[config.mk]
export PLATFORM = asap7
export DESIGN_NAME = gf_horner_eval_flat
export DESIGN_NICKNAME = d
export VERILOG_FILES = /design/src/rtl/gf_horner_eval_if.sv /design/src/rtl/gf_horner_eval.sv /design/src/flat_wrapper.sv
export SDC_FILE = /design/constraint.sdc
export NUM_CORES = 1
export LEC_CHECK = 0
export BUFFER_PORTS_ARGS = -buffer_cell BUFx2_ASAP7_75t_R
export CORE_ASPECT_RATIO = 1.25
export CORE_MARGIN = 1
export CORE_UTILIZATION = 42
export CORNER = BC
export DETAILED_ROUTE_END_ITERATION = 12
export GPL_TIMING_DRIVEN = 0
export HOLD_SLACK_MARGIN = 12.0
export PLACE_DENSITY = 0.65
export SLEW_MARGIN = 20
export SYNTH_ARGS = -nofsm -noshare
export SYNTH_HDL_FRONTEND = slang
export SYNTH_SLANG_ARGS = --single-unit
[constraint.sdc]
# times in ps, capacitances in fF
create_clock -name clk -period 270 [get_ports clk]
set_input_delay 54 -clock clk [delete_from_list [all_inputs] [get_ports clk]]
set_output_delay 54 -clock clk [all_outputs]
set_load 1 [all_outputs]
[src/rtl/gf_horner_eval_if.sv]
// Handshake bundle for gf_horner_eval: symbol stream in, syndrome set out.
// slave = evaluator side, master = source/sink side.
`timescale 1ns/1ps
interface gf_horner_eval_if #(
    parameter int SYMB_WIDTH = 8,
    parameter int N_ROOTS    = 16
);
    logic                          s_valid;
    logic                          s_ready;
    logic [SYMB_WIDTH-1:0]         s_data;
    logic                          s_last;
    logic                          m_valid;
    logic                          m_ready;
    logic [N_ROOTS*SYMB_WIDTH-1:0] m_synd;
    logic                          m_zero;
    logic                          m_len_err;

    modport slave (
        input  s_valid, s_data, s_last, m_ready,
        output s_ready, m_valid, m_synd, m_zero, m_len_err
    );

    modport master (
        output s_valid, s_data, s_last, m_ready,
        input  s_ready, m_valid, m_synd, m_zero, m_len_err
    );
endinterface

[src/rtl/gf_horner_eval.sv]
// Multi-root Horner evaluator over GF(2^SYMB_WIDTH) producing RS syndromes.
// Ports: clk, rst_n (async low), bus (gf_horner_eval_if.slave):
//   s_valid/s_ready/s_data/s_last  codeword symbols, highest degree first
//   m_valid/m_ready/m_synd         syndrome set, lane i at [i*W +: W]
//   m_zero, m_len_err              all-zero flag, over-length flag
// Optional macro GF_HORNER_LEN_CHECK_EN enables the codeword length check.
`timescale 1ns/1ps
module gf_horner_eval #(
    parameter int          SYMB_WIDTH = 8,
    parameter int unsigned POLY       = 285,
    parameter int          N_ROOTS    = 16,
    parameter int          FIRST_ROOT = 0
) (
    input  logic              clk,
    input  logic              rst_n,
    gf_horner_eval_if.slave   bus
);
    localparam int W     = SYMB_WIDTH;
    localparam int ORDER = (1 << W) - 1;
    localparam logic [W-1:0] RED = POLY[W-1:0];

    // Multiply by alpha (x) with reduction by the field polynomial.
    function automatic logic [W-1:0] xtime(input logic [W-1:0] v);
        return {v[W-2:0], 1'b0} ^ (v[W-1] ? RED : '0);
    endfunction

    // alpha^e as a bit vector; used only for elaboration constants.
    function automatic logic [W-1:0] alpha_pow(input int e);
        logic [W-1:0] v;
        v = W'(1);
        for (int k = 0; k < e; k++) begin
            v = xtime(v);
        end
        return v;
    endfunction

    logic [N_ROOTS-1:0][W-1:0] acc_q;
    logic [N_ROOTS-1:0][W-1:0] acc_d;
    logic [N_ROOTS-1:0][W-1:0] synd_q;
    logic [W-1:0]              prod [N_ROOTS];
    logic                      first_q;
    logic                      alive_q;
    logic                      m_valid_q;
    logic                      zero_q;
    logic                      zero_d;
    logic                      acc_ok;
    logic                      acc_last;

    // Stall input only while a finished result waits for the sink.
    assign bus.s_ready = alive_q && !(m_valid_q && !bus.m_ready);
    assign acc_ok      = bus.s_valid && bus.s_ready;
    assign acc_last    = acc_ok && bus.s_last;

    // Constant multiplier lanes: bit j of acc contributes alpha^(e+j),
    // so each lane is a fixed XOR network over the accumulator bits.
    for (genvar i = 0; i < N_ROOTS; i++) begin : g_lane
        localparam int EXP = ((FIRST_ROOT + i) % ORDER + ORDER) % ORDER;
        logic [W-1:0] term [W];
        logic [W-1:0] lane_prod;

        for (genvar j = 0; j < W; j++) begin : g_col
            localparam logic [W-1:0] COL = alpha_pow(EXP + j);
            assign term[j] = acc_q[i][j] ? COL : '0;
        end

        always_comb begin
            lane_prod = '0;
            for (int j = 0; j < W; j++) begin
                lane_prod = lane_prod ^ term[j];
            end
        end

        assign prod[i] = lane_prod;
    end

    // Horner step; the first symbol of a codeword loads directly.
    always_comb begin
        acc_d = '0;
        for (int i = 0; i < N_ROOTS; i++) begin
            acc_d[i] = first_q ? bus.s_data : (prod[i] ^ bus.s_data);
        end
        zero_d = (acc_d == '0);
    end

    always_ff @(posedge clk or negedge rst_n) begin
        if (!rst_n) begin
            acc_q     <= '0;
            synd_q    <= '0;
            first_q   <= 1'b1;
            alive_q   <= 1'b0;
            m_valid_q <= 1'b0;
            zero_q    <= 1'b0;
        end else begin
            alive_q <= 1'b1;
            if (acc_ok) begin
                if (bus.s_last) begin
                    acc_q   <= '0;
                    first_q <= 1'b1;
                    synd_q  <= acc_d;
                    zero_q  <= zero_d;
                end else begin
                    acc_q   <= acc_d;
                    first_q <= 1'b0;
                end
            end
            // A new result landing in the same cycle as a handshake
            // keeps m_valid high so results stream without a bubble.
            if (acc_last) begin
                m_valid_q <= 1'b1;
            end else if (m_valid_q && bus.m_ready) begin
                m_valid_q <= 1'b0;
            end
        end
    end

    assign bus.m_valid = m_valid_q;
    assign bus.m_synd  = synd_q;
    assign bus.m_zero  = zero_q;

`ifdef GF_HORNER_LEN_CHECK_EN
    localparam int CW = W + 1;

    logic [CW-1:0] len_q;
    logic [CW-1:0] len_d;
    logic          len_err_q;
    logic          len_err_d;

    // Saturating symbol count, including the symbol being accepted.
    always_comb begin
        len_d = len_q;
        if (first_q) begin
            len_d = CW'(1);
        end else if (!(&len_q)) begin
            len_d = len_q + CW'(1);
        end
        len_err_d = (len_d > CW'(ORDER));
    end

    always_ff @(posedge clk or negedge rst_n) begin
        if (!rst_n) begin
            len_q     <= '0;
            len_err_q <= 1'b0;
        end else if (acc_ok) begin
            if (bus.s_last) begin
                len_q     <= '0;
                len_err_q <= len_err_d;
            end else begin
                len_q     <= len_d;
            end
        end
    end

    assign bus.m_len_err = len_err_q;
`else
    assign bus.m_len_err = 1'b0;
`endif

endmodule

[src/flat_wrapper.sv]
// flat-port wrapper written by rule: the top's interface ports become plain ports
module gf_horner_eval_flat 
#(
    parameter int          SYMB_WIDTH = 8,
    parameter int unsigned POLY       = 285,
    parameter int          N_ROOTS    = 16,
    parameter int          FIRST_ROOT = 0
)
  (clk, rst_n, bus_s_valid, bus_s_data, bus_s_last, bus_m_ready, bus_s_ready, bus_m_valid, bus_m_synd, bus_m_zero, bus_m_len_err);
  gf_horner_eval_if #(.SYMB_WIDTH(SYMB_WIDTH), .N_ROOTS(N_ROOTS)) bus_i ();
  input  logic clk;
  input  logic rst_n;
  input wire logic [$bits(bus_i.s_valid)-1:0] bus_s_valid;
  input wire logic [$bits(bus_i.s_data)-1:0] bus_s_data;
  input wire logic [$bits(bus_i.s_last)-1:0] bus_s_last;
  input wire logic [$bits(bus_i.m_ready)-1:0] bus_m_ready;
  output wire logic [$bits(bus_i.s_ready)-1:0] bus_s_ready;
  output wire logic [$bits(bus_i.m_valid)-1:0] bus_m_valid;
  output wire logic [$bits(bus_i.m_synd)-1:0] bus_m_synd;
  output wire logic [$bits(bus_i.m_zero)-1:0] bus_m_zero;
  output wire logic [$bits(bus_i.m_len_err)-1:0] bus_m_len_err;
  assign bus_i.s_valid = bus_s_valid;
  assign bus_i.s_data = bus_s_data;
  assign bus_i.s_last = bus_s_last;
  assign bus_i.m_ready = bus_m_ready;
  assign bus_s_ready = bus_i.s_ready;
  assign bus_m_valid = bus_i.m_valid;
  assign bus_m_synd = bus_i.m_synd;
  assign bus_m_zero = bus_i.m_zero;
  assign bus_m_len_err = bus_i.m_len_err;
  gf_horner_eval #(.SYMB_WIDTH(SYMB_WIDTH), .POLY(POLY), .N_ROOTS(N_ROOTS), .FIRST_ROOT(FIRST_ROOT)) u_core (.clk(clk), .rst_n(rst_n), .bus(bus_i));
endmodule
==> After elaboration in Yosys (flattened, before gate mapping) <==
Cells that the tools add are included.
{ "word_totals": {"reg_bits": 260, "wordCells": 322} }
{ "classes": {"n_mux": 148, "bitwise": 128, "n_reduce_logical": 10} }
{ "ops": {"columns": ["operator", "n"], "rows": [
  ["$xor A8 B8 Y8", 128],
  ["$mux W8", 58],
  ["$mux W7", 28],
  ["$mux W6", 27],
  ["$logic_not A128 Y1", 1],
  ["$mux W128", 1],
  ["$mux W5", 21],
  ["$mux W4", 4],
  ["$mux W3", 3],
  ["$logic_and A1 B1 Y1", 5],
  ["$mux W1", 4],
  ["$mux W2", 2],
  ["$logic_not A1 Y1", 2],
  ["$reduce_and A2 Y1", 1],
  ["$reduce_bool A2 Y1", 1]
]} }

==> Depth between registers and ports, before layout <==
Gate-level depths: netlist of run 1.
{ "depth": {"word_depth": 11, "ltp_mapped": 10} }

==> Worst setup path after synthesis of run 1 <==
Ideal clock, no wire load.
{ "synth_path": {"kind": "reg-to-reg", "start": "register u_core.acc_q[66] (netlist name)", "end": "register u_core.zero_q (netlist: u_core.bus.m_zero)", "setup_ps": 14.7, "arrival_time_ps": 246.3, "required_time_ps": 255.3, "setup_slack_ps": 9.0, "path_stages_with_launch": 9, "synth_period_minus_slack_ps": 261.0, "path_cell_list": "DFFASRHQNx1 -> XOR2x2 -> XNOR2x2 -> NAND3x1 -> AND4x1 -> AND5x1 -> AND4x1 -> AND5x1 -> AO31x2"} }
{ "synth_between": {"elab_chain_len": 10} }
{ "synth_lines": {"columns": ["item", "line", "text"], "rows": [
  ["from (decl)", "gf_horner_eval.sv:37", "logic [N_ROOTS-1:0][W-1:0] acc_q;"],
  ["from (signal assigned)", "gf_horner_eval.sv:87", "acc_q <= '0;"],
  ["from (signal assigned)", "gf_horner_eval.sv:97", "acc_q <= '0;"],
  ["from (signal assigned)", "gf_horner_eval.sv:102", "acc_q <= acc_d;"],
  ["$mux W7", "gf_horner_eval.sv:63", "assign term[j] = acc_q[i][j] ? COL : '0;"],
  ["$xor A8 B8 Y8 (6 in series)", "gf_horner_eval.sv:69", "lane_prod = lane_prod ^ term[j];"],
  ["$xor A8 B8 Y8", "gf_horner_eval.sv:80", "acc_d[i] = first_q ? bus.s_data : (prod[i] ^ bus.s_data);"],
  ["$mux W8", "gf_horner_eval.sv:80", null],
  ["$logic_not A128 Y1", "gf_horner_eval.sv:82", "zero_d = (acc_d == '0);"],
  ["to (signal assigned)", "gf_horner_eval.sv:100", "zero_q <= zero_d;"],
  ["to (decl)", "gf_horner_eval.sv:44", "logic zero_q;"]
]} }
No other way between the ends.
A chain may end at the register's enable or synchronous reset.

==> Final worst setup path of run 1 <==
{ "layout_path": {"start": "register u_core.acc_q[29] (netlist name)", "end": "register u_core.zero_q (netlist: u_core.bus.m_zero)"} }
{ "layout_between": {"elab_chain_len": 7} }
{ "layout_lines": {"columns": ["item", "line"], "rows": [
  ["$mux W5", "gf_horner_eval.sv:63"],
  ["$xor A8 B8 Y8 (3 in series)", "gf_horner_eval.sv:69"],
  ["$xor A8 B8 Y8", "gf_horner_eval.sv:80"],
  ["$mux W8", "gf_horner_eval.sv:80"],
  ["$logic_not A128 Y1", "gf_horner_eval.sv:82"]
]} }
No other way between the ends.

==> results of run 1 <==
power by group:
group	switching [mW]	internal [mW]	leakage (nW)	total, mW
clock	0.552	0.560	5.69	1.11
sequential	0.511	2.19	30.1	2.70
combinational	2.65	3.69	115	6.34
total	3.72	6.44	151	10.2
path summary, 6_finish.rpt:
path | from | end | slack (ps) | depth (start not counted)
setup / recovery | u_core.acc_q[29]$_DFFE_PN0P_ | u_core.bus.m_zero$_DFFE_PN0P_ | -5 | 8
hold / removal | bus_s_last | u_core.acc_q[31]$_DFFE_PN0P_ | 16 | 3
setup reg to reg | u_core.acc_q[29]$_DFFE_PN0P_ | u_core.bus.m_zero$_DFFE_PN0P_ | -5 | 8
hold reg to reg | u_core.bus.m_synd[68]$_DFFE_PN0P_ | u_core.bus.m_synd[68]$_DFFE_PN0P_ | 39 | 1
max in group asynchronous | rst_n | u_core.bus.m_synd[62]$_DFFE_PN0P_ | 133 | 4
min in group asynchronous | rst_n | u_core.bus.m_synd[0]$_DFFE_PN0P_ | 23 | 3
cell usage in the layout (no fill, tap or decap), drive strengths merged:
master,instances
AO22,4
AOI22,1
OAI21,41
TIEHI,261
XOR2,77
AO21,111
AO31,1
OA211,1
XNOR2,220
INV,170
NAND3,32
BUF,316
OAI22,73
NAND2,84
AND2,93
OR3,12
AOI21,33
OA21,96
TIELO,1
AND4,37
AO32,2
NOR2,14
AND5,10
AO221,2
AND3,51
OR2,1
DFFASRHQN,260
registers in the layout, summed over array words and instances (netlist names):
| register | count |
|---|---|
| u_core.alive_q | 1 |
| u_core.acc_q | 128 |
| u_core.bus.m_synd | 128 |
| u_core.first_q | 1 |
| u_core.bus.m_zero | 1 |
| u_core.bus.m_valid | 1 |
cells in the mapped netlist:
library cell	count	area, µm²
AND2x2	93	8.14
AND5x2	1	0.292
XOR2x2	64	10.3
DFFASRHQNx1	260	98.6
XNOR2x1	13	2.27
AOI21x1	33	3.85
BUFx6f	3	0.437
BUFx3	9	0.787
AO32x1	2	0.233
OR2x2	1	0.0875
INVx1	162	7.09
XNOR2x2	207	33.2
AO21x1	110	9.62
NAND3x1	32	5.13
INVx2	1	0.0583
TIEHIx1	1	0.0437
OR3x1	12	1.05
NOR2x1	14	1.22
AO31x2	1	0.233
AO21x2	1	0.102
BUFx2	86	6.27
AND3x1	51	4.46
AO22x1	4	0.525
AND4x1	37	3.78
BUFx4f	2	0.233
AO221x1	2	0.292
AOI22x1	1	0.146
NAND2x1	84	7.35
OA21x2	96	9.80
OA211x2	1	0.117
TIELOx1	1	0.0437
OAI22x1	73	10.6
AND5x1	9	1.05
OAI21x1	41	4.78
XOR2x1	13	2.27
layer usage:
layer / up-vias / track usage (%) / wire length (µm)
M7: - / 0 / 0
M6: 0 / 0 / 0
M5: 0 / 2.14 / 179
M4: 150 / 2.03 / 580
M3: 1077 / 25.7 / 3370
M2: 9397 / 24.3 / 2100
M1: 5603 / - / -
critical path: cells and delay by family, from the launching register on:
family,cells,cell delay [ps]
AO/OA/AOI/OAI,1,17
XOR/XNOR,2,56
flip-flops,1,62
AND/OR/NAND/NOR,5,121
repair_timing:
item | CTS | global route
endpoints found under the hold margin | 72 | 0
resized for setup | 14 | 1
setup buffers | 49 | 3
hold buffers | 4 | 0
pin swaps | 35 | 2
endpoints found under the setup margin | 1 | 1
cell type report:
class	count	area share [%]
tie cells	262	4.19
plain buffers	100	2.92
inverters	163	2.61
clock inverters	7	0.256
flip-flops and latches	260	36.0
well taps	194	2.07
clock buffers	19	1.90
repair buffers	197	5.78
multi-input cells	996	44.3
logic make-up (layout without fill, tap and decap cells):
group,after synthesis,in the layout
buf+inv,263,486
xor+xnor,297,297
other cells,2,262
flops,260,260
simple gates,334,334
compound gates,365,365
through the flow:
| step | setup slack, ps | setup TNS [ps] | utilization, % | power (mW) |
|---|---|---|---|---|
| 3_5_place_dp | -27.9 | -27.9 | 47.6 | 8.83 |
| 6_report | -5.14 | -5.14 | 49.6 | 10.2 |
| 4_1_cts | -2.19 | -2.19 | 49.6 | 10.1 |
| 5_1_grt | -7.09 | -7.09 | 49.6 | 10.4 |
| 2_1_floorplan | 8.96 | 0 | - | 7.84 |
| 3_3_place_gp | -266 | -30648 | 47.4 | 8.80 |
==> run metrics, run 1 <==
port bufs 139; design area 274 µm²; Syn-to-layout area delta 16.8%; xor/xnor share of the synthesized area 20.5%; crit path max fanout 5; placed cells 2116; Worst Clk Skew 9.75 ps; fin crit share 102%; H-tree depth 1; routed via count 16200; hold slack around 16 ps; Max VDD drop 12300 µV; Die W between 20 and 25 µm; Warnings, synthesis 1; Critical Path RT 323 ps; CTS root buf BUFx8; Initial Utilization 42.5%; HP Class primary input to register; slowest stage cell, crit path DFFASRHQNx1; Finished Layout Cells 2198; RSZ-0062 raised after global routing yes; max cap viols 0; crit path cell chain XOR2x2 > AND2x2 > XNOR2x2 > AND4x1 > AND5x1 > AND4x1 > AND4x1 > AO31x2; combinational family with the most area after synthesis XOR/XNOR gates; largest net degree at the start of global routing 106; Rows 97; all-layer global routing usage 11.2%; die height 28.4 µm; CP Launch Type register; Worst-path clk slew 23 ps; worst setup margin -5.14 ps; vias in the first global route roughly 15000; Mapped Area 234 µm²; outcome finished with violations; DRC Markers 0; CTS sink count between 200 and 300; critical path capture point type register; CP Data Arrival Time 328 ps; actual slew at the worst max-slew pin 189 ps; vias per cell between 7 and 8; CORE AREA about 550 µm²; Sequential Area 98.6 µm²; Synth Register Bits 260; Wirelength per Cell 2.83 µm; Final setup viols 1; clock latency on the worst-skew pair 70 ps; Detail Route Antenna Nets 0; Boundary Pins 145; gpl congestion 0.616; Max Slew Vio Count 0; gr ovfl total 0; Peak Freq between 3000 and 4000 MHz; sequential cell area fraction in the yosys report approximately 42%; share of cells above drive strength 1 39.5%; final hold vios 0; Layout fillers 2816; CP peak stage delay 62 ps; NumNets Final 2008; CTS Buf Count 15; compound-gate portion of the synthesized area 17.2%; first-pass GRT wire length 9010 µm; number of library cell types mapped by synthesis 35; Post-Synthesis Cells 1521; First-pass DRT Iterations 4; total wire length about 6200 µm; P_leak 151 nW; multi-input gate area in the final layout 121 µm²; Simple-Gate Fraction of Synth Area 13.9%; adder-cell share of the synthesized area 0%; ANT cells 0; die area 657 µm²; Cell Pwr Density 37100 nW/µm²; HPWL after DPL 4640 µm; Syn Area/Cell 0.154 µm²; most used cell, CP AND4x1; TritonCTS clock tree done; Slew HR 40.9%; failing checks setup timing; Max Root-Sink Buffers 3; DP Area 262 µm²; crit path kind register to register; fin crit period 275 ps; DRT iter0 DRCs 302
Power figures use the tool's default switching activity.
==> run 2, diff against run 1 <==
--- a/config.mk
+++ b/config.mk
@@ -8,12 +8,12 @@
 export BUFFER_PORTS_ARGS = -buffer_cell BUFx2_ASAP7_75t_R
 export CORE_ASPECT_RATIO = 1.25
 export CORE_MARGIN = 1
-export CORE_UTILIZATION = 42
+export CORE_UTILIZATION = 45
 export CORNER = BC
 export DETAILED_ROUTE_END_ITERATION = 12
 export GPL_TIMING_DRIVEN = 0
 export HOLD_SLACK_MARGIN = 12.0
-export PLACE_DENSITY = 0.65
+export PLACE_DENSITY = 0.68
 export SLEW_MARGIN = 20
 export SYNTH_ARGS = -nofsm -noshare
 export SYNTH_HDL_FRONTEND = slang
==> run 2 against run 1 <==
The run still ends with setup timing unresolved; critical path depth up 1; core utilization up 3.1 points; setup slack worse by 2.3 ps; combinational power about the same; highest routed layer is now M6; cell area down 0.48%; largest power group unchanged.
==> run metrics, run 2 (synthesis results as in run 1) <==
multi-input gate area in the final layout 121 µm² (+0.11%); die height 27.5 µm (-3.2%); crit path kind register to register; Wirelength per Cell 2.76 µm (-2.6%); placed cells 2110 (-0.28%); Max Root-Sink Buffers 3 (unchanged); TritonCTS clock tree done; total wire length 6020 µm (-3.3%); die area 617 µm² (-6.2%); final hold vios 0 (unchanged); CP Launch Type register; Layout fillers 2724 (-3.3%); fin crit share 103% (+0.85 points); critical path capture point type register; max cap viols 0 (unchanged); gr ovfl total 0 (unchanged); Sequential Area 98.6 µm² (unchanged); CORE AREA 517 µm² (-6.3%); CTS root buf BUFx8; clock latency on the worst-skew pair 67 ps (-3 ps); ANT cells 0 (unchanged); Max Slew Vio Count 0 (unchanged); Boundary Pins 145 (unchanged); Rows 94 (-3.1%); design area 272 µm² (-0.48%); Initial Utilization 45.4% (+2.9 points); gpl congestion 0.623 (+1.2%); largest net degree at the start of global routing 96 (-9.4%); fin crit period 277 ps (+2.30 ps); DP Area 262 µm² (-0.11%); routed via count 16100 (-0.60%); port bufs 139 (unchanged); Die W 22.4 µm (-3.1%); NumNets Final 1999 (-0.45%); H-tree depth 1 (unchanged); all-layer global routing usage 11.5% (+0.33 points); crit path max fanout 10 (+5); Syn-to-layout area delta 16.2%; HP Class primary input to asynchronous set/reset pin; First-pass DRT Iterations 4 (unchanged); total power draw 10.1 mW (-0.66%); final core occ 52.7% (+3.1 points); actual slew at the worst max-slew pin 246 ps (+56.5 ps); vias in the first global route 14400 (-0.92%); outcome finished with violations; Cell Pwr Density 37000 nW/µm² (-0.18%); Detail Route Antenna Nets 0 (unchanged); CTS Buf Count 15 (unchanged); failing checks setup timing; Finished Layout Cells 2182 (-0.73%); Peak Freq 3600 MHz (-0.83%); RSZ-0062 raised after global routing yes; HPWL after DPL 4530 µm (-2.5%); CP Data Arrival Time 329 ps (+2 ps); share of cells above drive strength 1 39.2% (-0.25 points); Worst Clk Skew 6.60 ps (-3.15 ps); P_leak 150 nW (-0.97%); worst setup margin -7.43 ps (-2.30 ps); Final setup viols 1 (unchanged); CTS sink count 260 (unchanged); most common cell after layout, fill and taps aside TIEHIx1; vias per cell 7.39 (+0.12%); Worst-path clk slew 16 ps (-7 ps); Slew HR 23.2% (-18 points); DRC Markers 0 (unchanged); Critical Path RT 322 ps (about the same); first-pass GRT wire length 8790 µm (-2.4%); commonest non-fill, non-tap cells in the layout TIEHIx1, DFFASRHQNx1, BUFx2; Max VDD drop 11900 µV (-3.2%); DRT iter0 DRCs 317 (+5.0%)
-- run 2: cell type report --
class                   instances  area share [%]
well taps                     188            2.01
inverters                     163            2.62
plain buffers                 100            2.90
clock inverters                 5           0.187
repair buffers                188            5.50
tie cells                     262            4.21
clock buffers                  20            1.85
flip-flops and latches        260            36.2
multi-input cells             996            44.5
-- run 2: power breakdown --
group / internal, mW / leakage, nW / switching [mW] / total [mW]
Combinational: 3.67 / 114 / 2.64 / 6.32
Clock: 0.530 / 5.32 / 0.535 / 1.07
Sequential: 2.19 / 30.1 / 0.515 / 2.71
-- run 2: path summary, 6_finish.rpt --
| path | start | endpoint | slack (ps) | depth (start not counted) |
|---|---|---|---|---|
| setup / recovery | u_core.first_q$_DFFE_PN1P_ | u_core.bus.m_zero$_DFFE_PN0P_ | -7 | 9 |
| hold / removal | rst_n | u_core.alive_q$_DFF_PN0_ | 19 | 3 |
| setup reg to reg | u_core.first_q$_DFFE_PN1P_ | u_core.bus.m_zero$_DFFE_PN0P_ | -7 | 9 |
| hold reg to reg | u_core.acc_q[3]$_DFFE_PN0P_ | u_core.acc_q[3]$_DFFE_PN0P_ | 38 | 1 |
| max in group asynchronous | rst_n | u_core.bus.m_synd[59]$_DFFE_PN0P_ | 113 | 4 |
| min in group clk | bus_s_data[5] | u_core.acc_q[101]$_DFFE_PN0P_ | 19 | 3 |
-- run 2: critical path, cell delays in order (launching register included) --
cell	delay, ps
DFFASRHQNx1	44
BUFx6f	19
BUFx6f	17
BUFx4f	22
BUFx2	32
NAND3x1	20
AND4x1	26
AND4x1	24
AND5x1	32
AO31x2	16
-- run 2: per-layer routing --
metal  part of all wire (%)  up-vias  global-route usage, %  routed length (µm)
M3                       54     1101                   26.0                3220
M4                       11      122                   2.29                 634
M7                        0        -                      0                   0
M6                    0.017        0                      0                   1
M1                        -     5582                      -                   -
M5                      2.5        2                   2.10                 152
M2                       33     9322                   25.5                2010
-- run 2: timing repair --
| action | in CTS | in global routing |
|---|---|---|
| hold buffers | 5 | 0 |
| setup buffers | 42 | 0 |
| resized for setup | 13 | 0 |
| pin swaps | 37 | 0 |
| endpoints found under the hold margin | 83 | 0 |
| setup endpoints to repair | 1 | 1 |
-- run 2: metrics by stage --
| stage | TNS (ps) | worst slack, ps | hold slack, ps |
|---|---|---|---|
| after global routing | -10.7 | -10.7 | 17.0 |
| final | -7.43 | -7.43 | 18.5 |
| after CTS | -1.59 | -1.59 | 16.4 |
| after global placement | -30143 | -258 | 38.2 |
| after detailed placement | -26.3 | -26.3 | 38.4 |
| after floorplan | 0 | 8.96 | 28.2 |
